`src/rtl/cobs_stream_arbiter.sv`:
```
// Round-robin packet arbiter sharing one AXI-Stream path between NUM_SOURCES sources.
// Define COBS_ARB_HEADER_EN to prefix each packet with a {8'hA5, grant_id} channel header.
module cobs_stream_arbiter #(
   parameter int unsigned NUM_SOURCES = 4,
   parameter int unsigned DATA_WIDTH  = 16,
   parameter int unsigned MAX_BEATS   = 64,
   parameter int unsigned ID_WIDTH    = $clog2(NUM_SOURCES)
) (
   input  logic                              clk,
   input  logic                              rst,
   input  logic [NUM_SOURCES*DATA_WIDTH-1:0] s_tdata,
   input  logic [NUM_SOURCES-1:0]            s_tvalid,
   input  logic [NUM_SOURCES-1:0]            s_tlast,
   output logic [NUM_SOURCES-1:0]            s_tready,
   output logic [DATA_WIDTH-1:0]             m_tdata,
   output logic                              m_tvalid,
   output logic                              m_tlast,
   input  logic                              m_tready,
   output logic [ID_WIDTH-1:0]               grant_id,
   output logic                              busy,
   output logic                              overflow
);

   localparam int unsigned CNT_WIDTH = (MAX_BEATS > 2) ? $clog2(MAX_BEATS) : 1;
   localparam logic [CNT_WIDTH-1:0] LAST_CNT = CNT_WIDTH'(MAX_BEATS - 1);

`ifdef COBS_ARB_HEADER_EN
   typedef enum logic [1:0] {StIdle, StHdr, StPass} state_e;
`else
   typedef enum logic [0:0] {StIdle, StPass} state_e;
`endif

   state_e                 state;
   logic [ID_WIDTH-1:0]    rr_ptr;
   logic [CNT_WIDTH-1:0]   beat_cnt;
   logic                   found;
   logic [ID_WIDTH-1:0]    winner;
   logic [ID_WIDTH-1:0]    cand;
   logic [DATA_WIDTH-1:0]  sel_data;
   logic                   sel_valid;
   logic                   sel_last;
   logic                   at_limit;
   logic                   xfer;

   // Cyclic search starting just after the last winner.
   always_comb begin
      found  = 1'b0;
      winner = '0;
      cand   = '0;
      for (int unsigned k = 1; k <= NUM_SOURCES; k++) begin
         cand = ID_WIDTH'((32'(rr_ptr) + k) % NUM_SOURCES);
         if (!found && s_tvalid[cand]) begin
            found  = 1'b1;
            winner = cand;
         end
      end
   end

   always_comb begin
      sel_data  = '0;
      sel_valid = 1'b0;
      sel_last  = 1'b0;
      for (int i = 0; i < NUM_SOURCES; i++) begin
         if (grant_id == ID_WIDTH'(i)) begin
            sel_data  = s_tdata[i*DATA_WIDTH +: DATA_WIDTH];
            sel_valid = s_tvalid[i];
            sel_last  = s_tlast[i];
         end
      end
   end

   assign at_limit = (beat_cnt == LAST_CNT);

   always_comb begin
      m_tdata  = '0;
      m_tvalid = 1'b0;
      m_tlast  = 1'b0;
      s_tready = '0;
      case (state)
`ifdef COBS_ARB_HEADER_EN
         StHdr: begin
            m_tvalid = 1'b1;
            m_tdata  = DATA_WIDTH'({8'hA5, 8'(grant_id)});
         end
`endif
         StPass: begin
            m_tdata  = sel_data;
            m_tvalid = sel_valid;
            m_tlast  = sel_last | at_limit;
            for (int i = 0; i < NUM_SOURCES; i++) begin
               s_tready[i] = m_tready && (grant_id == ID_WIDTH'(i));
            end
         end
         default: ;
      endcase
   end

   assign xfer = m_tvalid && m_tready;

   always_ff @(posedge clk) begin
      if (rst) begin
         state    <= StIdle;
         rr_ptr   <= ID_WIDTH'(NUM_SOURCES - 1);
         grant_id <= '0;
         beat_cnt <= '0;
         busy     <= 1'b0;
         overflow <= 1'b0;
      end else begin
         case (state)
            StIdle: begin
               if (found) begin
                  grant_id <= winner;
                  rr_ptr   <= winner;
                  beat_cnt <= '0;
                  busy     <= 1'b1;
`ifdef COBS_ARB_HEADER_EN
                  state    <= StHdr;
`else
                  state    <= StPass;
`endif
               end
            end
`ifdef COBS_ARB_HEADER_EN
            StHdr: begin
               if (m_tready) state <= StPass;
            end
`endif
            StPass: begin
               if (xfer) begin
                  if (m_tlast) begin
                     state <= StIdle;
                     busy  <= 1'b0;
                     // tlast came from the beat limit, not the source
                     if (!sel_last) overflow <= 1'b1;
                  end else begin
                     beat_cnt <= beat_cnt + 1'b1;
                  end
               end
            end
            default: state <= StIdle;
         endcase
      end
   end

endmodule

```
`config.mk`:
```
export PLATFORM = ihp-sg13g2
export DESIGN_NAME = cobs_stream_arbiter
export DESIGN_NICKNAME = d
export VERILOG_FILES = /design/src/rtl/cobs_stream_arbiter.sv
export SDC_FILE = /design/constraint.sdc
export NUM_CORES = 1
export LEC_CHECK = 0
export ABC_AREA = 1
export BUFFER_PORTS_ARGS = -buffer_cell sg13g2_buf_2
export CAP_MARGIN = 20
export CORE_MARGIN = 25
export CORE_UTILIZATION = 25
export CTS_CLUSTER_DIAMETER = 100
export DETAILED_ROUTE_END_ITERATION = 10
export SLEW_MARGIN = 20
export SYNTH_ARGS = -nofsm -noshare
export SYNTH_HDL_FRONTEND = slang
export SYNTH_SLANG_ARGS = --single-unit
```
`constraint.sdc`:
```
create_clock -name clk -period 1.1 [get_ports clk]
set_input_delay 0.055 -clock clk [delete_from_list [all_inputs] [get_ports clk]]
set_output_delay 0.055 -clock clk [all_outputs]
set_load 0.005 [all_outputs]
```
==> flow_metrics.py <==
metrics = {
    "sta": {
        "skew_final_ns": 0.0002430,
        "number_of_max_fanout_violations_in_the_final_report": 0,
        "hold-worst-slack_ns": 0.1026,
        "setup_slack_ns": 0.01133,
        "rsz_0062_raised_after_global_routing": "true",
        "max_slew_margin_pct": 93.51,
        "max_freq_ghz": 0.9185,
        "drv_slew": 0,
        "worst_slew_pin_slew_ns": 0.1628,
        "hold_viol_final": 0,
        "final_clock_period_utilization_by_the_worst_path_pct": 98.97,
        "timing.final.setup_violations": 0,
        "finalCriticalPeriod_ns": 1.089,
    },
    "setup_path": {
        "slowest_delay_ns": 0.23,
        "worst_setup_path_end_kind": "flop",
        "cp.arrival_ns": 1.15,
        "cp.required_ns": 1.16,
        "critical_path_peak_fanout": 7,
        "buffers_plus_inverters_on_the_worst_setup_path": 3,
        "critical-path-top-cell-by-count": "sg13g2_nor2b_1",
        "critPathTopFamily": "simple AND/OR/NAND/NOR gates",
        "path_class": "flop to flop",
        "path_cells": "buf_8 > nand2_2 > nand2_2 > nor2_2 > buf_2 > inv_2 > nand3_1 > nor2_1 > nor2_2 > nor2b_1 > nor2b_1 > nor2b_1",
        "critical_path.startpoint_type": "flop",
        "worst_setup_path_start": "rr_ptr[0]$_SDFFE_PP1P_",
        "critical_path.slowest_cell": "sg13g2_dfrbpq_2",
        "crit-reg2reg-launch": "rr_ptr[0]$_SDFFE_PP1P_",
    },
    "clock_tree": {
        "clock_sinks": 13,
        "post_cts_hold_fix_bufs": 0,
        "tritoncts": "done",
        "clock_path_buffers": 2,
        "worst_setup_hold_path_clk_slew_ns": 0.05,
        "cts_inserted_buffers": 3,
        "clock_latency_ns": 0.17,
        "cts-root-buf": "sg13g2_buf_4",
        "clock_tree.htree_level_count": 1,
    },
    "die": {
        "dieArea_mm2": 0.02130,
        "start_util_pct": 26.68,
        "die-width_um": 145.9,
        "design.core.area_mm2": 0.008622,
        "boundaryPins": 101,
        "number_of_well_taps": 0,
        "die_h_um": 145.9,
        "fp-row-count": 24,
    },
    "logic_synthesis": {
        "synthesis.area_mm2": 0.002301,
        "syn_area_per_cell_um2": 11.39,
        "ys_seq_elements": 13,
        "number_of_instances_in_the_synthesized_netlist": 202,
        "synth_seq_area_share_pct": 27.70,
        "synth.distinct_cells": 22,
        "synth-warning-count": 1,
    },
    "layout": {
        "antenna_cells": 0,
        "num-fill-cells": 574,
        "final_layout_size_suffix_gt1_share_pct": 44.54,
        "finalInstanceArea_mm2": 0.003792,
        "flow.area_growth_from_synthesis_pct": 64.83,
        "final_nets": 424,
    },
    "placement": {
        "place_hpwl_um": 7184,
        "placed_instance_area_mm2": 0.003429,
        "place.gp.congestion": 0.6432,
        "port-buffer-count": 100,
        "place_ws_ns": -0.04284,
    },
    "status": {
        "run_status": "finished clean",
    },
    "power": {
        "cellPowerDensity_mw_per_mm2": 680.3,
        "report.power.total_mw": 2.580,
        "power_report.internal_total_mw": 1.636,
        "portion_of_total_power_attributed_to_sequential_cells_pct": 31.1,
        "vdd.ir_drop.worst_v": 0.004404,
        "power_switching_uw": 943.6,
        "clkPwrFrac_pct": 8.0,
        "p_leak_nw": 321.2,
        "pwr-share-comb_pct": 61.0,
        "sw_frac_of_total_pct": 36.58,
    },
    "routing": {
        "wl_metal3_um": 4460,
        "top_routing_layer_in_use": "Metal4",
        "detail_route_metal4_wl_um": 186,
        "residual_antenna_violating_net_count_after_detailed_routing": 0,
        "detail_route.wirelength.metal2_um": 3849,
        "post_drt_via_cell_ratio": 5.330,
        "drt_first_iter_violations": 95,
        "drcViolationCount": 0,
        "routedWlPerCell_um": 24.41,
        "via_count": 1855,
        "postRouteWirelength_um": 8496,
        "drt_pre_antenna_iters": 4,
    },
    "global_routing": {
        "global_route.usage.total_pct": 4.973,
        "grt_max_degree": 9,
        "overflow": 0,
        "antenna_violations_before_repair": 0,
        "grt_first_pass_wirelength_um": 11880,
        "grt_pass1_vias": 1817,
    },
    "hold_path": {
        "timing.hold.worst.class": "input pin to flop",
        "hold_start": "rst",
    },
    "flow_run": {
        "maxCapViolCount": 0,
    },
}
synth_stat cells:
library cell     instances  share of area (%)
sg13g2_nand2_2           4                1.9
sg13g2_nand2_1          37                 12
sg13g2_xnor2_1           1               0.63
sg13g2_nor2_2            4                1.9
sg13g2_inv_1            16                3.8
sg13g2_a22oi_1          33                 16
sg13g2_dfrbpq_1         13                 28
sg13g2_nor2b_2           1               0.55
sg13g2_buf_8             2                2.1
sg13g2_tiehi             1               0.32
sg13g2_inv_4             1               0.47
sg13g2_nor2_1           17                5.4
sg13g2_inv_2             1               0.32
sg13g2_nand2b_1          5                2.0
sg13g2_a21oi_1          31                 12
sg13g2_nand3_1           8                3.2
sg13g2_nor2b_1           9                3.6
sg13g2_xor2_1            1               0.63
sg13g2_o21ai_1           5                2.0
sg13g2_nor3_1            4                1.6
sg13g2_buf_1             7                2.2
sg13g2_nand4_1           1               0.47
flip-flops by register name, indices dropped and copies added, names as in the netlist:
signal    cells
beat_cnt      6
grant_id      2
rr_ptr        2
busy          1
overflow      1
state         1
path summary, 6_finish.rpt:
kind	slack, ns	cells after the start	end
max	0.01	12	grant_id[1]$_SDFFE_PP0P_
min	0.10	4	beat_cnt[1]$_SDFFE_PP0P_
max reg2reg	0.01	12	grant_id[1]$_SDFFE_PP0P_
min reg2reg	0.30	2	overflow$_SDFFE_PP0P_
power groups by stage:
stage	sequential, mW	combinational, mW	clock (mW)
2_1_floorplan	0.791	0.756	0
3_3_place_gp	0.798	1.27	0
3_5_place_dp	0.800	1.27	0
4_1_cts	0.799	1.33	0.215
5_1_grt	0.810	1.71	0.232
6_report	0.801	1.57	0.206
cells in the final DEF, fill, tap and decap left out, drive strengths merged:
cell type	n
nor3	4
nand2b	5
nor2b	10
a21oi	31
a22oi	33
o21ai	5
inv	19
buf	142
nor2	21
tiehi	13
nand3	8
xor2	1
dfrbpq	13
xnor2	1
nand4	1
nand2	41
metal layers:
layer   global-route usage (%)  up-vias
Metal5                       0        -
Metal4                       0        0
Metal3                   9.515       41
Metal2                   10.41      823
Metal1                       -      991
metrics by stage:
stage,setup TNS [ns],util (%),std cells
2_1_floorplan,0,-,214
3_3_place_gp,-0.04391,39.77,334
3_5_place_dp,-0.09491,39.77,334
4_1_cts,-0.005867,41.01,340
5_1_grt,-0.7924,43.98,348
6_report,0,43.98,348
cells by family after synthesis:
| family | count (synthesis) | share of synthesized area (%) |
|---|---|---|
| AND/OR/NAND/NOR | 90 | 32.12 |
| AO/OA/AOI/OAI | 69 | 29.77 |
| buffers and inverters | 27 | 8.838 |
| flip-flops | 13 | 27.70 |
| XOR/XNOR | 2 | 1.263 |
| other | 1 | 0.3156 |
what timing repair did:
action,in CTS,in global routing
gates resized for setup,15,37
setup buffers,2,9
pin swaps,2,13
endpoints found under the setup margin,25,29
gates cloned,0,0
layout make-up:
| cell class | instances | area, um2 | share of cell area [%] |
|---|---|---|---|
| tie | 13 | 94.35 | 2.488 |
| clock buffer | 3 | 43.55 | 1.148 |
| timing repair buffer | 139 | 1377 | 36.32 |
| sequential | 13 | 642.3 | 16.94 |
| clock inverter | 1 | 5.443 | 0.1435 |
| inverter | 18 | 108.9 | 2.871 |
| multi-input combinational | 161 | 1520 | 40.10 |
tightest hold or removal path, cell delays in order:
cell,delay [ns]
sg13g2_buf_2,0.06
sg13g2_inv_1,0.06
sg13g2_nand2_1,0.05
sg13g2_nor2b_1,0.03
Note: power is estimated with default switching activity, not from simulation.
